[config.mk]
export PLATFORM = ihp-sg13g2
export DESIGN_NAME = sdram_arbit
export DESIGN_NICKNAME = d
export VERILOG_FILES = /design/src/rtl/sdram_pkg.sv /design/src/rtl/sdram_grant_watchdog.sv /design/src/rtl/sdram_arbit.sv
export SDC_FILE = /design/constraint.sdc
export NUM_CORES = 1
export LEC_CHECK = 0
export BUFFER_PORTS_ARGS = -buffer_cell sg13g2_buf_4
export CORE_ASPECT_RATIO = 1.4
export CORE_MARGIN = 24
export CORE_UTILIZATION = 47
export DETAILED_ROUTE_END_ITERATION = 7
export GPL_ROUTABILITY_DRIVEN = 0
export MAX_ROUTING_LAYER = Metal4
export PLACE_DENSITY = 0.88
export SYNTH_ARGS = -nofsm -noshare
export SYNTH_HDL_FRONTEND = slang
export SYNTH_SLANG_ARGS = --single-unit
[constraint.sdc]
create_clock -name sys_clk -period 2 [get_ports sys_clk]
set_clock_uncertainty 0.15 [all_clocks]
set_input_delay 0.4 -clock sys_clk [delete_from_list [all_inputs] [get_ports sys_clk]]
set_output_delay 0.4 -clock sys_clk [all_outputs]
set_load 0.05 [all_outputs]
[src/rtl/sdram_pkg.sv]
`default_nettype none
// ---------------------------------------------------------------------------
// sdram_pkg : shared SDRAM command constants, widths and arbiter state type
// Revision  : 1.0
// ---------------------------------------------------------------------------
package sdram_pkg;

    localparam int BA_W   = 2;
    localparam int ADDR_W = 12;
    localparam int DQ_W   = 16;
    localparam int CMD_W  = 4;

    // Command word is {cs_n, ras_n, cas_n, we_n}
    localparam logic [CMD_W-1:0] CMD_NOP         = 4'b0111;
    localparam logic [CMD_W-1:0] CMD_PRECHARGE   = 4'b0010;
    localparam logic [CMD_W-1:0] CMD_AUTOREFRESH = 4'b0001;

    typedef enum logic [2:0] {
        ST_INIT  = 3'd0,
        ST_ARBIT = 3'd1,
        ST_AREF  = 3'd2,
        ST_WRITE = 3'd3,
        ST_READ  = 3'd4
    } arb_state_t;

endpackage
`default_nettype wire

[src/rtl/sdram_grant_watchdog.sv]
`default_nettype none
// ---------------------------------------------------------------------------
// sdram_grant_watchdog : bounds how long a grant may be held; sticky error
// Revision             : 1.0
// ---------------------------------------------------------------------------
module sdram_grant_watchdog #(
    parameter int MAX_GRANT_CYCLES = 2048
) (
    input  logic sys_clk,
    input  logic sys_rst_n,
    input  logic i_start,
    input  logic i_busy,
    input  logic i_done,
    output logic o_timeout,
    output logic o_timeout_err
);

    localparam int               CNT_W   = $clog2(MAX_GRANT_CYCLES + 1);
    localparam logic [CNT_W-1:0] C_LIMIT = CNT_W'(MAX_GRANT_CYCLES - 1);

    logic [CNT_W-1:0] r_grant_cnt;
    logic             r_timeout_err;

    // An end pulse in the last allowed cycle takes precedence over the timeout
    assign o_timeout     = i_busy && !i_done && (r_grant_cnt == C_LIMIT);
    assign o_timeout_err = r_timeout_err;

    always_ff @(posedge sys_clk or negedge sys_rst_n) begin
        if (!sys_rst_n) begin
            r_grant_cnt   <= '0;
            r_timeout_err <= 1'b0;
        end else begin
            if (i_start) begin
                r_grant_cnt <= '0;
            end else if (i_busy) begin
                r_grant_cnt <= r_grant_cnt + CNT_W'(1);
            end
            if (o_timeout) begin
                r_timeout_err <= 1'b1;
            end
        end
    end

endmodule
`default_nettype wire

[src/rtl/sdram_arbit.sv]
`default_nettype none
// ---------------------------------------------------------------------------
// sdram_arbit : fixed-priority grant of init/refresh/write/read onto SDRAM pins
// Revision    : 1.0
// ---------------------------------------------------------------------------
module sdram_arbit
    import sdram_pkg::*;
#(
    parameter int MAX_GRANT_CYCLES = 2048
) (
    input  logic              sys_clk,
    input  logic              sys_rst_n,
    input  logic              i_init_done,
    input  logic [CMD_W-1:0]  i_init_cmd,
    input  logic [BA_W-1:0]   i_init_ba,
    input  logic [ADDR_W-1:0] i_init_addr,
    input  logic              i_ar_req,
    input  logic              i_ar_end,
    input  logic [CMD_W-1:0]  i_ar_cmd,
    input  logic [BA_W-1:0]   i_ar_ba,
    input  logic [ADDR_W-1:0] i_ar_addr,
    input  logic              i_wr_req,
    input  logic              i_wr_end,
    input  logic [CMD_W-1:0]  i_wr_cmd,
    input  logic [BA_W-1:0]   i_wr_ba,
    input  logic [ADDR_W-1:0] i_wr_addr,
    input  logic              i_wr_sdram_en,
    input  logic [DQ_W-1:0]   i_wr_sdram_data,
    input  logic              i_rd_req,
    input  logic              i_rd_end,
    input  logic [CMD_W-1:0]  i_rd_cmd,
    input  logic [BA_W-1:0]   i_rd_ba,
    input  logic [ADDR_W-1:0] i_rd_addr,
    output logic              o_ar_en,
    output logic              o_wr_en,
    output logic              o_rd_en,
    output logic              o_sdram_cke,
    output logic              o_sdram_cs_n,
    output logic              o_sdram_ras_n,
    output logic              o_sdram_cas_n,
    output logic              o_sdram_we_n,
    output logic [BA_W-1:0]   o_sdram_ba,
    output logic [ADDR_W-1:0] o_sdram_addr,
    output logic [DQ_W-1:0]   o_sdram_dq_o,
    output logic              o_sdram_dq_oe,
    output logic              o_timeout_err
);

    arb_state_t        r_state;
    arb_state_t        w_next_state;
    logic              r_ar_en;
    logic              r_wr_en;
    logic              r_rd_en;
    logic              r_cke;
    logic              w_owner_end;
    logic              w_busy;
    logic              w_start;
    logic              w_timeout;
    logic [CMD_W-1:0]  w_cmd;
    logic [BA_W-1:0]   w_ba;
    logic [ADDR_W-1:0] w_addr;
    logic [DQ_W-1:0]   w_dq_o;
    logic              w_dq_oe;

    assign w_busy  = (r_state == ST_AREF) || (r_state == ST_WRITE) || (r_state == ST_READ);
    assign w_start = (r_state == ST_ARBIT) && (w_next_state != ST_ARBIT);

    sdram_grant_watchdog #(
        .MAX_GRANT_CYCLES (MAX_GRANT_CYCLES)
    ) u_watchdog (
        .sys_clk       (sys_clk),
        .sys_rst_n     (sys_rst_n),
        .i_start       (w_start),
        .i_busy        (w_busy),
        .i_done        (w_owner_end),
        .o_timeout     (w_timeout),
        .o_timeout_err (o_timeout_err)
    );

    always_ff @(posedge sys_clk or negedge sys_rst_n) begin
        if (!sys_rst_n) begin
            r_state <= ST_INIT;
            r_ar_en <= 1'b0;
            r_wr_en <= 1'b0;
            r_rd_en <= 1'b0;
            r_cke   <= 1'b0;
        end else begin
            r_state <= w_next_state;
            // Grants only leave ARBIT, so these are one-cycle entry pulses
            r_ar_en <= (r_state == ST_ARBIT) && (w_next_state == ST_AREF);
            r_wr_en <= (r_state == ST_ARBIT) && (w_next_state == ST_WRITE);
            r_rd_en <= (r_state == ST_ARBIT) && (w_next_state == ST_READ);
            r_cke   <= 1'b1;
        end
    end

    always_comb begin
        w_next_state = r_state;
        w_owner_end  = 1'b0;
        case (r_state)
            ST_INIT: begin
                if (i_init_done) w_next_state = ST_ARBIT;
            end
            ST_ARBIT: begin
                if (i_ar_req)      w_next_state = ST_AREF;
                else if (i_wr_req) w_next_state = ST_WRITE;
                else if (i_rd_req) w_next_state = ST_READ;
            end
            ST_AREF, ST_WRITE, ST_READ: begin
                w_owner_end = ((r_state == ST_AREF)  && i_ar_end) ||
                              ((r_state == ST_WRITE) && i_wr_end) ||
                              ((r_state == ST_READ)  && i_rd_end);
                if (w_owner_end || w_timeout) w_next_state = ST_ARBIT;
            end
            default: w_next_state = ST_INIT;
        endcase
    end

    always_comb begin
        w_cmd   = CMD_NOP;
        w_ba    = {BA_W{1'b1}};
        w_addr  = {ADDR_W{1'b1}};
        w_dq_o  = '0;
        w_dq_oe = 1'b0;
        case (r_state)
            ST_INIT: begin
                w_cmd  = i_init_cmd;
                w_ba   = i_init_ba;
                w_addr = i_init_addr;
            end
            ST_AREF: begin
                w_cmd  = i_ar_cmd;
                w_ba   = i_ar_ba;
                w_addr = i_ar_addr;
            end
            ST_WRITE: begin
                w_cmd   = i_wr_cmd;
                w_ba    = i_wr_ba;
                w_addr  = i_wr_addr;
                w_dq_o  = i_wr_sdram_data;
                w_dq_oe = i_wr_sdram_en;
            end
            ST_READ: begin
                w_cmd  = i_rd_cmd;
                w_ba   = i_rd_ba;
                w_addr = i_rd_addr;
            end
            default: ;
        endcase
    end

    assign o_ar_en       = r_ar_en;
    assign o_wr_en       = r_wr_en;
    assign o_rd_en       = r_rd_en;
    assign o_sdram_cke   = r_cke;
    assign o_sdram_cs_n  = w_cmd[3];
    assign o_sdram_ras_n = w_cmd[2];
    assign o_sdram_cas_n = w_cmd[1];
    assign o_sdram_we_n  = w_cmd[0];
    assign o_sdram_ba    = w_ba;
    assign o_sdram_addr  = w_addr;
    assign o_sdram_dq_o  = w_dq_o;
    assign o_sdram_dq_oe = w_dq_oe;

endmodule
`default_nettype wire

==> summary.json, run 1 <==
{
  "result_of_the_run": "complete, no violations",
  "routed-wl-metal3_mm": 4.77,
  "worst-r2r-setup-slack_ns": 0.53,
  "power_per_cell_area_mw_per_mm2": 507,
  "required_ns": 1.45,
  "seq_area_frac_synth_pct": 32.6,
  "syn-instance-count": 232,
  "critical_path.max_fanout": 8,
  "drt_first_iter_violations": 165,
  "half_perimeter_wire_length_of_the_detailed_placement_result_mm": 10.1,
  "final_hold_violation_count": 0,
  "final_layout_size_suffix_gt1_share_pct": 38.4,
  "number_of_inserted_filler_cells_in_the_final_layout": 281,
  "drc": 0,
  "die_h_microns": 143,
  "worstHoldPathType": "reg2reg",
  "clockPowerShare_pct": 6.7,
  "cts_max_level": 2,
  "netSwitchingFraction_pct": 46.3,
  "synth.avg_cell_area_sq_um": 13.0,
  "drt_pass1_iterations": 4,
  "grt_pass1_wl_mm": 16.0,
  "power_frac_comb_pct": 67.2,
  "finalWirelength_mm": 11.3,
  "synth_cell_type_count": 29,
  "tightestPinTransition_ns": 0.360,
  "grt_setup_unrepaired": "false",
  "synthesis.area_sq_mm": 0.00301,
  "finish.instance_area_sq_mm": 0.00512,
  "die-area_sq_mm": 0.0165,
  "worst_skew_pair.late_latency_ns": 0.19,
  "floorplan.initialDensity_pct": 49.3,
  "reg2reg_depth": 6,
  "grt_overflow_total": 0,
  "postLayoutSetupSlackWorst_ns": 0.236,
  "area.sequential_sq_um": 980,
  "finalSetupViolCount": 0,
  "detail-route-antenna-nets": 0,
  "timing.final.max_slew_violations": 0,
  "clock_tree_from_tritoncts": "done",
  "route.vias.total": 2195,
  "layout_worst_path_cycle_share_pct": 88.2,
  "grt_antenna_before_repair": 0,
  "worst_setup_path_end_kind": "primary output",
  "post_drt_wl_per_cell_microns": 29.4,
  "ir_worst_vdd_mv": 4.52,
  "drv.max_cap_violation_count": 0,
  "setup.worst_path.class": "reg2out",
  "io_buffers": 137,
  "clockRootBuffer": "sg13g2_buf_4",
  "synth.net_count": 330,
  "internal-power_uw": 1390,
  "row_count": 24,
  "primary_ff_master_synth": "sg13g2_dfrbpq_1",
  "setup_tns_ns": 0,
  "synth.ff_latch_count": 20,
  "area_delta_synth_final_pct": 70.4,
  "postCtsHoldBufs": 0,
  "worst_setup_hold_path_clk_slew_ns": 0.04,
  "leakagePower_uw": 0.106,
  "pre_cts_slack_ns": 0.434,
  "grt.total_usage_pct": 12.8,
  "clk_path_buf_depth": 2,
  "clock_sink_count": 20,
  "power.switching_uw": 1200,
  "num_tap_cells": 0,
  "vias_in_the_first_global_route": 2035,
  "placedInstanceArea_sq_mm": 0.00505,
  "post-cts-setup-buffers": 0,
  "area_of_the_multi_input_gates_sq_mm": 0.00185,
  "diodes": 0,
  "critPathLaunchType": "flip-flop",
  "timing.max_slew.rel_slack_pct": 85.6,
  "grt_start_max_net_pins": 9,
  "die_width_microns": 116,
  "drt-metal2-wl_mm": 6.22,
  "yosys_warnings": 1,
  "numCtsBuffers": 5,
  "boundaryPins": 138,
  "core_area_sq_mm": 0.00610,
  "number_of_gates_resized_after_cts": 0,
  "power_frac_seq_pct": 26.1,
  "report.power.total_uw": 2600,
  "final_net_count": 483,
  "final_core_util_pct": 84.0,
  "vias_per_cell": 5.73,
  "crit_arrival_ns": 1.21,
  "wl_metal4_microns": 287,
  "clock.fmax_ghz": 0.567,
  "shortest_clock_period_the_worst_path_allows_after_layout_ns": 1.76,
  "max_fanout_violation_count": 0,
  "hold-path-cell-count": 1
}
## routing by layer
metal / track usage [%] / up-vias / share of wire [%]
Metal5: - / - / 0
Metal4: 0.0874 / 0 / 2.5
Metal3: 13.6 / 57 / 42
Metal2: 24.6 / 1019 / 55
Metal1: - / 1119 / -
## cell families after synthesis
kind of cell | count (synthesis) | synth area share [%]
buf+inv | 25 | 5.73
simple gates | 117 | 35.2
xor+xnor | 1 | 0.483
flops | 20 | 32.6
other cells | 1 | 0.241
compound gates | 58 | 19.7
mux | 10 | 6.04
## synth_stat cells (5+ instances only)
library cell / instances / share of area, %
sg13g2_nor2_1: 21 / 5.1
sg13g2_o21ai_1: 32 / 9.7
sg13g2_mux2_1: 10 / 6.0
sg13g2_a22oi_1: 11 / 4.0
sg13g2_inv_1: 10 / 1.8
sg13g2_nand2_1: 14 / 3.4
sg13g2_buf_1: 10 / 2.4
sg13g2_and2_1: 22 / 6.6
sg13g2_or2_1: 10 / 3.0
sg13g2_buf_2: 5 / 1.5
sg13g2_nand2b_1: 22 / 6.6
sg13g2_a221oi_1: 8 / 3.9
sg13g2_nor3_1: 6 / 1.8
sg13g2_a21oi_1: 6 / 1.8
sg13g2_dfrbpq_1: 20 / 33
sg13g2_nand3_1: 6 / 1.8
## final cells by class
type,count,share of cell area [%]
timing repair buffer,161,42.2
multi-input combinational,186,36.0
sequential,20,19.1
clock buffer,5,1.42
inverter,10,1.06
tie,1,0.142
## final timing paths
path / from / endpoint
worst max register to register: r_state[2] / u_watchdog.r_grant_cnt[8]
worst min register to register: u_watchdog.o_timeout_err / u_watchdog.o_timeout_err
max in group asynchronous: sys_rst_n / u_watchdog.r_grant_cnt[3]
worst max-delay path: r_state[0] / o_sdram_addr[8]
worst min-delay path: u_watchdog.o_timeout_err / u_watchdog.o_timeout_err
min in group asynchronous: sys_rst_n / o_sdram_cke
## state kept, by name, summed over array words and instances (netlist names)
name	count
u_watchdog.r_grant_cnt	12
r_state	3
o_ar_en	1
o_rd_en	1
o_sdram_cke	1
o_wr_en	1
u_watchdog.o_timeout_err	1
## critical path, cell delays in order, from the launching register on
cell and delay (ns):
sg13g2_dfrbpq_1 0.20, sg13g2_buf_1 0.11, sg13g2_nor2_1 0.26, sg13g2_a221oi_1 0.17, sg13g2_o21ai_1 0.14, sg13g2_buf_4 0.16
## power groups by stage
stage                     Sequential, uW  Combinational, uW  Clock, uW
after floorplan                      686               1060          0
after global placement               678               1710          0
after detailed placement             683               1730          0
after CTS                            677               1740        177
after global routing                 686               1840        191
final                                679               1750        174
## cell usage in the layout (no fill, tap or decap), types with 8 or more instances in the layout
cell               n
sg13g2_a221oi_1    8
sg13g2_a22oi_1    11
sg13g2_and2_1     22
sg13g2_buf_1      24
sg13g2_buf_4     142
sg13g2_dfrbpq_1   20
sg13g2_inv_1      10
sg13g2_mux2_1     10
sg13g2_nand2_1    14
sg13g2_nand2b_1   22
sg13g2_nor2_1     21
sg13g2_o21ai_1    32
sg13g2_or2_1      10
## metrics by stage
| stage | instances | hold slack [ns] |
|---|---|---|
| final | 383 | 0.142 |
| after global routing | 383 | 0.163 |
| after CTS | 383 | 0.143 |
| after detailed placement | 378 | 0.133 |
| after global placement | 378 | 0.131 |
| after floorplan | 232 | 0.138 |
No activity file was read; power rests on OpenSTA's default activity.
==> run 2, diff against run 1 <==
--- a/config.mk
+++ b/config.mk
@@ -6,13 +6,15 @@
 export NUM_CORES = 1
 export LEC_CHECK = 0
 export BUFFER_PORTS_ARGS = -buffer_cell sg13g2_buf_4
+export CELL_PAD_IN_SITES_DETAIL_PLACEMENT = 0
+export CELL_PAD_IN_SITES_GLOBAL_PLACEMENT = 1
 export CORE_ASPECT_RATIO = 1.4
 export CORE_MARGIN = 24
-export CORE_UTILIZATION = 47
+export CORE_UTILIZATION = 32
 export DETAILED_ROUTE_END_ITERATION = 7
 export GPL_ROUTABILITY_DRIVEN = 0
 export MAX_ROUTING_LAYER = Metal4
-export PLACE_DENSITY = 0.88
+export PLACE_DENSITY = 0.87
 export SYNTH_ARGS = -nofsm -noshare
 export SYNTH_HDL_FRONTEND = slang
 export SYNTH_SLANG_ARGS = --single-unit
==> summary.json, run 2 (synthesis gave the netlist of run 1 again) <==
{
  "finalSetupViolCount": {"value": 0, "change": "unchanged"},
  "final_net_count": {"value": 482, "change": "-0.21%"},
  "setup.worst_path.class": "reg2out",
  "cpPeakStageDelay": {"value": 0.26, "unit": "ns", "change": "about the same"},
  "grt_antenna_before_repair": {"value": 0, "change": "unchanged"},
  "post-cts-setup-buffers": {"value": 0, "change": "unchanged"},
  "postCtsHoldBufs": {"value": 0, "change": "unchanged"},
  "final_core_util": {"value": 57.2, "unit": "%", "change": "-27 points"},
  "die_width": {"value": 130, "unit": "microns", "change": "+12%"},
  "drc": {"value": 0, "change": "unchanged"},
  "setup_tns": {"value": 0, "unit": "ns", "change": "unchanged"},
  "layout_cells_excl_fill": {"value": 382, "change": "-0.26%"},
  "vias_per_cell": {"value": 5.38, "change": "-6.1%"},
  "area_delta_synth_final_pct": 70.2,
  "path_cells": "buf_1, buf_1, or2_1, a221oi_1, o21ai_1, buf_4",
  "worst-r2r-setup-slack": {"value": 0.51, "unit": "ns", "change": "-0.02 ns"},
  "ir_worst_vdd": {"value": 4.35, "unit": "mV", "change": "-3.7%"},
  "grt_setup_unrepaired": "false",
  "drv.max_cap_violation_count": {"value": 0, "change": "unchanged"},
  "leakagePower": {"value": 0.279, "unit": "uW", "change": "+160%"},
  "finalWirelength": {"value": 10.9, "unit": "mm", "change": "-3.1%"},
  "clock_tree_from_tritoncts": "done",
  "clk_path_buf_depth": {"value": 2, "change": "unchanged"},
  "row_count": {"value": 29, "change": "+21%"},
  "critical-path-top-cell-by-count": "sg13g2_buf_1",
  "critical_path.slowest_cell": "sg13g2_dfrbpq_1",
  "grt_overflow_total": {"value": 0, "change": "unchanged"},
  "worstHoldPathType": "reg2reg",
  "layout_worst_path_cycle_share": {"value": 91.6, "unit": "%", "change": "+3.4 points"},
  "most_frequent_standard_cell_in_the_layout_excluding_fill_and_tap_cells": "sg13g2_buf_4",
  "drt_pass1_iterations": {"value": 4, "change": "unchanged"},
  "boundaryPins": {"value": 138, "change": "unchanged"},
  "critPathLaunchType": "flip-flop",
  "half_perimeter_wire_length_of_the_detailed_placement_result": {"value": 9.84, "unit": "mm", "change": "-2.6%"},
  "worst_skew_pair.late_latency": {"value": 0.18, "unit": "ns", "change": "about the same"},
  "final_layout_size_suffix_gt1_share": {"value": 38.7, "unit": "%", "change": "+0.36 points"},
  "clockRootBuffer": "sg13g2_buf_4",
  "report.power.total": {"value": 2570, "unit": "uW", "change": "-0.96%"},
  "timing.max_slew.rel_slack": {"value": 85.2, "unit": "%", "change": "-0.41 points"},
  "final_hold_violation_count": {"value": 0, "change": "unchanged"},
  "vias_in_the_first_global_route": {"value": 2153, "change": "+5.8%"},
  "timing.final.max_slew_violations": {"value": 0, "change": "unchanged"},
  "die_h": {"value": 163, "unit": "microns", "change": "+14%"},
  "critical_path.max_fanout": {"value": 8, "change": "unchanged"},
  "die-area": {"value": 0.0211, "unit": "sq mm", "change": "+28%"},
  "io_buffers": {"value": 137, "change": "unchanged"},
  "post_drt_wl_per_cell": {"value": 28.6, "unit": "microns", "change": "-2.8%"},
  "required": {"value": 1.45, "unit": "ns", "change": "about the same"},
  "detail-route-antenna-nets": {"value": 0, "change": "unchanged"},
  "placedCellCount": {"value": 377, "change": "-0.26%"},
  "crit_arrival": {"value": 1.28, "unit": "ns", "change": "+0.07 ns"},
  "drt_first_iter_violations": {"value": 115, "change": "-30%"},
  "clock.fmax": {"value": 0.546, "unit": "GHz", "change": "-3.7%"},
  "diodes": {"value": 0, "change": "unchanged"},
  "floorplan.initialDensity": {"value": 33.6, "unit": "%", "change": "-16 points"},
  "result_of_the_run": "complete, no violations",
  "grt.total_usage": {"value": 9.61, "unit": "%", "change": "-3.2 points"},
  "top_register": "u_watchdog.r_grant_cnt",
  "numCtsBuffers": {"value": 5, "change": "unchanged"},
  "grt_pass1_wl": {"value": 15.9, "unit": "mm", "change": "-0.23%"},
  "max_ffs_per_register": {"value": 12, "change": "unchanged"},
  "shortest_clock_period_the_worst_path_allows_after_layout": {"value": 1.83, "unit": "ns", "change": "+0.0681 ns"},
  "number_of_gates_resized_after_cts": {"value": 0, "change": "unchanged"},
  "worst_setup_path_end_kind": "primary output",
  "grt_start_max_net_pins": {"value": 9, "change": "unchanged"},
  "cts_max_level": {"value": 2, "change": "unchanged"},
  "num_tap_cells": {"value": 0, "change": "unchanged"},
  "route.vias.total": {"value": 2056, "change": "-6.3%"},
  "tightestPinTransition": {"value": 0.371, "unit": "ns", "change": "+0.0104 ns"},
  "max_fanout_violation_count": {"value": 0, "change": "unchanged"},
  "core_area": {"value": 0.00894, "unit": "sq mm", "change": "+47%"},
  "worst_setup_hold_path_clk_slew": {"value": 0.04, "unit": "ns", "change": "about the same"},
  "clock_sink_count": {"value": 20, "change": "unchanged"},
  "hold_slack": {"value": 0.141, "unit": "ns", "change": "-0.00164 ns"},
  "leading_cell_types_in_the_layout_fill_and_taps_excluded": "sg13g2_buf_4 (142), sg13g2_o21ai_1 (32), sg13g2_nand2b_1 (22), sg13g2_and2_1 (22), sg13g2_buf_1 (22)",
  "layout_top_registers": "u_watchdog.r_grant_cnt: 12 flops, r_state: 3 flops",
  "power_per_cell_area": {"value": 503, "unit": "mW/mm^2", "change": "-0.86%"}
}
## run 2: worst paths after layout
kind | startpoint | to | cells after the start
worst max-delay path | r_state[0] | o_sdram_cas_n | 6
worst min-delay path | u_watchdog.o_timeout_err | u_watchdog.o_timeout_err | 1
worst max register to register | r_state[0] | u_watchdog.r_grant_cnt[8] | 5
worst min register to register | u_watchdog.o_timeout_err | u_watchdog.o_timeout_err | 1
max in group asynchronous | sys_rst_n | u_watchdog.r_grant_cnt[8] | 2
min in group asynchronous | sys_rst_n | u_watchdog.r_grant_cnt[1] | 1
## run 2: metrics by stage
stage / setup slack [ns] / cell area [sq um]
6_report: 0.168 / 5120
5_1_grt: 0.0220 / 5120
4_1_cts: 0.144 / 5120
3_5_place_dp: 0.356 / 5050
3_3_place_gp: 0.387 / 5050
2_1_floorplan: 0.322 / 3010
## run 2: report_power, final
group          internal [uW]  switching [uW]
sequential               634            50.6
clock                   91.7            82.3
combinational            665            1050
## run 2: routing by layer
layer	vias up	wire length, microns	global-route usage [%]
Metal2	912	5870	17.1
Metal3	25	4960	11.2
Metal4	0	93	0
Metal5	-	0	-
Metal1	1119	-	-
## run 2: critical path, delay by kind of cell, from the launching register on
kind	cells	cell delay, ns
AO/OA/AOI/OAI	2	0.22
buffers and inverters	3	0.52
flip-flops	1	0.26
AND/OR/NAND/NOR	1	0.11
## run 2: cell type report
cell class / instances / area, sq um
timing repair buffer: 160 / 2160
sequential: 20 / 980
tie: 1 / 7.26
fill: 528 / 3830
inverter: 10 / 54.4
clock buffer: 5 / 72.6
multi-input combinational: 186 / 1850
==> run 3, diff against run 2 <==
--- a/config.mk
+++ b/config.mk
@@ -5,12 +5,13 @@
 export SDC_FILE = /design/constraint.sdc
 export NUM_CORES = 1
 export LEC_CHECK = 0
+export ABC_AREA = 1
 export BUFFER_PORTS_ARGS = -buffer_cell sg13g2_buf_4
 export CELL_PAD_IN_SITES_DETAIL_PLACEMENT = 0
 export CELL_PAD_IN_SITES_GLOBAL_PLACEMENT = 1
 export CORE_ASPECT_RATIO = 1.4
 export CORE_MARGIN = 24
-export CORE_UTILIZATION = 32
+export CORE_UTILIZATION = 31
 export DETAILED_ROUTE_END_ITERATION = 7
 export GPL_ROUTABILITY_DRIVEN = 0
 export MAX_ROUTING_LAYER = Metal4
==> summary.json, run 3 <==
{
  "power_frac_seq": {"value": 25.0, "unit": "%", "change": "-1.6 points"},
  "synthTopCellsByArea": "sg13g2_dfrbpq_1 (36%), sg13g2_a221oi_1 (9.1%), sg13g2_nor3_2 (8.4%), sg13g2_nand2_1 (8.0%), sg13g2_a22oi_1 (8.0%)",
  "drt-metal2-wl": {"value": 5.38, "unit": "mm", "change": "-8.5%"},
  "yosys_warnings": {"value": 1, "change": "unchanged"},
  "leading_cell_types_in_the_layout_fill_and_taps_excluded": "sg13g2_buf_4 (142), sg13g2_nand2_1 (30), sg13g2_nor2_1 (22)",
  "drt_first_iter_violations": {"value": 123, "change": "+7.0%"},
  "primary_ff_master_synth": "sg13g2_dfrbpq_1",
  "layout_top_registers": "u_watchdog.r_grant_cnt: 12 flops, r_state: 3 flops",
  "floorplan.initialDensity": {"value": 32.5, "unit": "%", "change": "-1.1 points"},
  "grt_overflow_total": {"value": 0, "change": "unchanged"},
  "io_buffers": {"value": 137, "change": "unchanged"},
  "top_register": "u_watchdog.r_grant_cnt",
  "finalWirelength": {"value": 10.6, "unit": "mm", "change": "-3.3%"},
  "die_h": {"value": 159, "unit": "microns", "change": "-2.3%"},
  "synth.ff_latch_count": {"value": 20, "change": "unchanged"},
  "hold_slack": {"value": 0.144, "unit": "ns", "change": "+0.00347 ns"},
  "grt.total_usage": {"value": 9.41, "unit": "%", "change": "-0.20 points"},
  "wl_metal4": {"value": 145, "unit": "microns", "change": "+56%"},
  "routed-wl-metal3": {"value": 5.04, "unit": "mm", "change": "+1.7%"},
  "power_per_cell_area": {"value": 566, "unit": "mW/mm^2", "change": "+13%"},
  "clock.fmax": {"value": 0.549, "unit": "GHz", "change": "+0.49%"},
  "number_of_gates_resized_after_cts": {"value": 0, "change": "unchanged"},
  "netSwitchingFraction": {"value": 49.0, "unit": "%", "change": "+3.1 points"},
  "layout_cells_excl_fill": {"value": 350, "change": "-8.4%"},
  "layout_worst_path_cycle_share": {"value": 91.1, "unit": "%", "change": "-0.44 points"},
  "setup.worst_path.class": "reg2out",
  "seq_area_frac_synth": {"value": 35.9, "unit": "%", "change": "+3.3 points"},
  "final_hold_violation_count": {"value": 0, "change": "unchanged"},
  "placedInstanceArea": {"value": 0.00476, "unit": "sq mm", "change": "-5.6%"},
  "yosysTopAreaCell": "sg13g2_dfrbpq_1",
  "finalSetupViolCount": {"value": 0, "change": "unchanged"},
  "post-cts-setup-buffers": {"value": 0, "change": "unchanged"},
  "clk_path_buf_depth": {"value": 2, "change": "unchanged"},
  "worstHoldPathType": "reg2reg",
  "worst_skew_pair.late_latency": {"value": 0.19, "unit": "ns", "change": "about the same"},
  "clockRootBuffer": "sg13g2_buf_4",
  "max_ffs_per_register": {"value": 12, "change": "unchanged"},
  "synth_cell_type_count": {"value": 23, "change": "-21%"},
  "num_tap_cells": {"value": 0, "change": "unchanged"},
  "ir_worst_vdd": {"value": 8.90, "unit": "mV", "change": "+100%"},
  "half_perimeter_wire_length_of_the_detailed_placement_result": {"value": 9.59, "unit": "mm", "change": "-2.5%"},
  "synth_top_area_share": {"value": 35.9, "unit": "%", "change": "+3.3 points"},
  "core_area": {"value": 0.00838, "unit": "sq mm", "change": "-6.3%"},
  "grt_start_max_net_pins": {"value": 9, "change": "unchanged"},
  "drv.max_cap_violation_count": {"value": 0, "change": "unchanged"},
  "final_layout_size_suffix_gt1_share": {"value": 48.3, "unit": "%", "change": "+9.5 points"},
  "synth.net_count": {"value": 297, "change": "-10%"},
  "clock_sink_count": {"value": 20, "change": "unchanged"},
  "grt_pass1_wl": {"value": 14.6, "unit": "mm", "change": "-8.4%"},
  "clockPowerShare": {"value": 6.3, "unit": "%", "change": "-0.5 points"},
  "critical_path.max_fanout": {"value": 8, "change": "unchanged"},
  "synth.avg_cell_area": {"value": 13.7, "unit": "sq um", "change": "+5.7%"},
  "critPathLaunchType": "flip-flop",
  "die_width": {"value": 127, "unit": "microns", "change": "-2.0%"},
  "placedCellCount": {"value": 345, "change": "-8.5%"},
  "synthesis.area": {"value": 0.00273, "unit": "sq mm", "change": "-9.3%"},
  "internal-power": {"value": 1390, "unit": "uW", "change": "+0.25%"},
  "route.vias.total": {"value": 1848, "change": "-10%"},
  "worst_setup_path_end_kind": "primary output",
  "vias_per_cell": {"value": 5.28, "change": "-1.9%"},
  "shortest_clock_period_the_worst_path_allows_after_layout": {"value": 1.82, "unit": "ns", "change": "-0.00886 ns"},
  "timing.final.max_slew_violations": {"value": 0, "change": "unchanged"},
  "diodes": {"value": 0, "change": "unchanged"},
  "vias_in_the_first_global_route": {"value": 1856, "change": "-14%"},
  "clock_tree_from_tritoncts": "done",
  "area_delta_synth_final_pct": 77.2,
  "required": {"value": 1.45, "unit": "ns", "change": "about the same"},
  "crit_arrival": {"value": 1.27, "unit": "ns", "change": "about the same"},
  "detail-route-antenna-nets": {"value": 0, "change": "unchanged"},
  "result_of_the_run": "complete, no violations",
  "drt_pass1_iterations": {"value": 4, "change": "unchanged"},
  "most_frequent_standard_cell_in_the_layout_excluding_fill_and_tap_cells": "sg13g2_buf_4",
  "die-area": {"value": 0.0202, "unit": "sq mm", "change": "-4.3%"},
  "grt_setup_unrepaired": "false",
  "worst_setup_hold_path_clk_slew": {"value": 0.04, "unit": "ns", "change": "about the same"},
  "leakagePower": {"value": 0.261, "unit": "uW", "change": "-6.5%"},
  "synth.cells.most_frequent": "sg13g2_nand2_1 (30), sg13g2_nor2_1 (22), sg13g2_a22oi_1 (20), sg13g2_dfrbpq_1 (20), sg13g2_nor2b_1 (20)",
  "numCtsBuffers": {"value": 5, "change": "unchanged"},
  "cts_max_level": {"value": 2, "change": "unchanged"},
  "row_count": {"value": 28, "change": "-3.4%"},
  "power_frac_comb": {"value": 68.7, "unit": "%", "change": "+2.1 points"},
  "tightestPinTransition": {"value": 0.303, "unit": "ns", "change": "-0.0674 ns"},
  "syn-instance-count": {"value": 199, "change": "-14%"},
  "highest-signal-layer": "Metal4",
  "finish.instance_area": {"value": 0.00483, "unit": "sq mm", "change": "-5.6%"},
  "post_drt_wl_per_cell": {"value": 30.2, "unit": "microns", "change": "+5.5%"},
  "boundaryPins": {"value": 138, "change": "unchanged"},
  "timing.max_slew.rel_slack": {"value": 87.9, "unit": "%", "change": "+2.7 points"},
  "power.switching": {"value": 1340, "unit": "uW", "change": "+13%"},
  "setup_tns": {"value": 0, "unit": "ns", "change": "unchanged"},
  "grt_antenna_before_repair": {"value": 0, "change": "unchanged"},
  "postCtsHoldBufs": {"value": 0, "change": "unchanged"},
  "yosys.cell_count.top_type": "sg13g2_nand2_1",
  "drc": {"value": 0, "change": "unchanged"},
  "max_fanout_violation_count": {"value": 0, "change": "unchanged"},
  "final_net_count": {"value": 450, "change": "-6.6%"}
}
==> run 3: cells by family after synthesis <==
family	Yosys count	share of synthesized area, %
other	1	0.266
AOI/OAI and AO/OA	40	18.0
buffers and inverters	22	6.12
and+or+nand+nor	116	39.7
DFF	20	35.9
==> run 3: power by group through the flow <==
stage | clock (uW) | sequential, uW | combinational (uW)
floorplan | 0 | 705 | 1130
global placement | 0 | 686 | 1880
detailed placement | 0 | 690 | 1880
CTS | 177 | 684 | 1890
global route | 195 | 689 | 1990
finish | 172 | 683 | 1880
==> run 3: path summary, 6_finish.rpt <==
check	from	to	slack (ns)	cells after the start
min reg2reg	u_watchdog.o_timeout_err	u_watchdog.o_timeout_err	0.14	1
min in group asynchronous	sys_rst_n	u_watchdog.r_grant_cnt[3]	0.27	1
max in group asynchronous	sys_rst_n	r_state[0]	1.01	3
max reg2reg	r_state[0]	u_watchdog.r_grant_cnt[11]	0.34	10
max	r_state[2]	o_sdram_addr[0]	0.18	6
min	u_watchdog.o_timeout_err	u_watchdog.o_timeout_err	0.14	1
==> run 3: cell type report <==
cell class | instances | area [sq um]
sequential | 20 | 980
clock buffer | 5 | 72.6
multi-input combinational | 156 | 1570
inverter | 13 | 78.0
fill | 483 | 3550
tie | 1 | 7.26
timing repair buffer | 155 | 2120
==> run 3: critical path, cell delays in order, from the launching register on <==
cell and delay, ns:
sg13g2_dfrbpq_1 0.26, sg13g2_nor2_2 0.10, sg13g2_nor2_1 0.26, sg13g2_buf_2 0.20, sg13g2_a221oi_1 0.06, sg13g2_nand2_1 0.06
sg13g2_buf_4 0.14
==> run 3: routing by layer <==
metal,GRT usage (%),up-vias
Metal2,16.6,802
Metal3,11.2,21
Metal1,-,1025
Metal5,-,-
Metal4,0,0
==> run 3: per-stage QoR <==
step	power (uW)	worst slack, ns	utilization (%)
after floorplan	1840	0.454	-
after global placement	2560	0.387	56.8
after detailed placement	2570	0.348	56.8
after CTS	2750	0.142	57.7
after global routing	2870	0.0441	57.7
final	2730	0.177	57.7
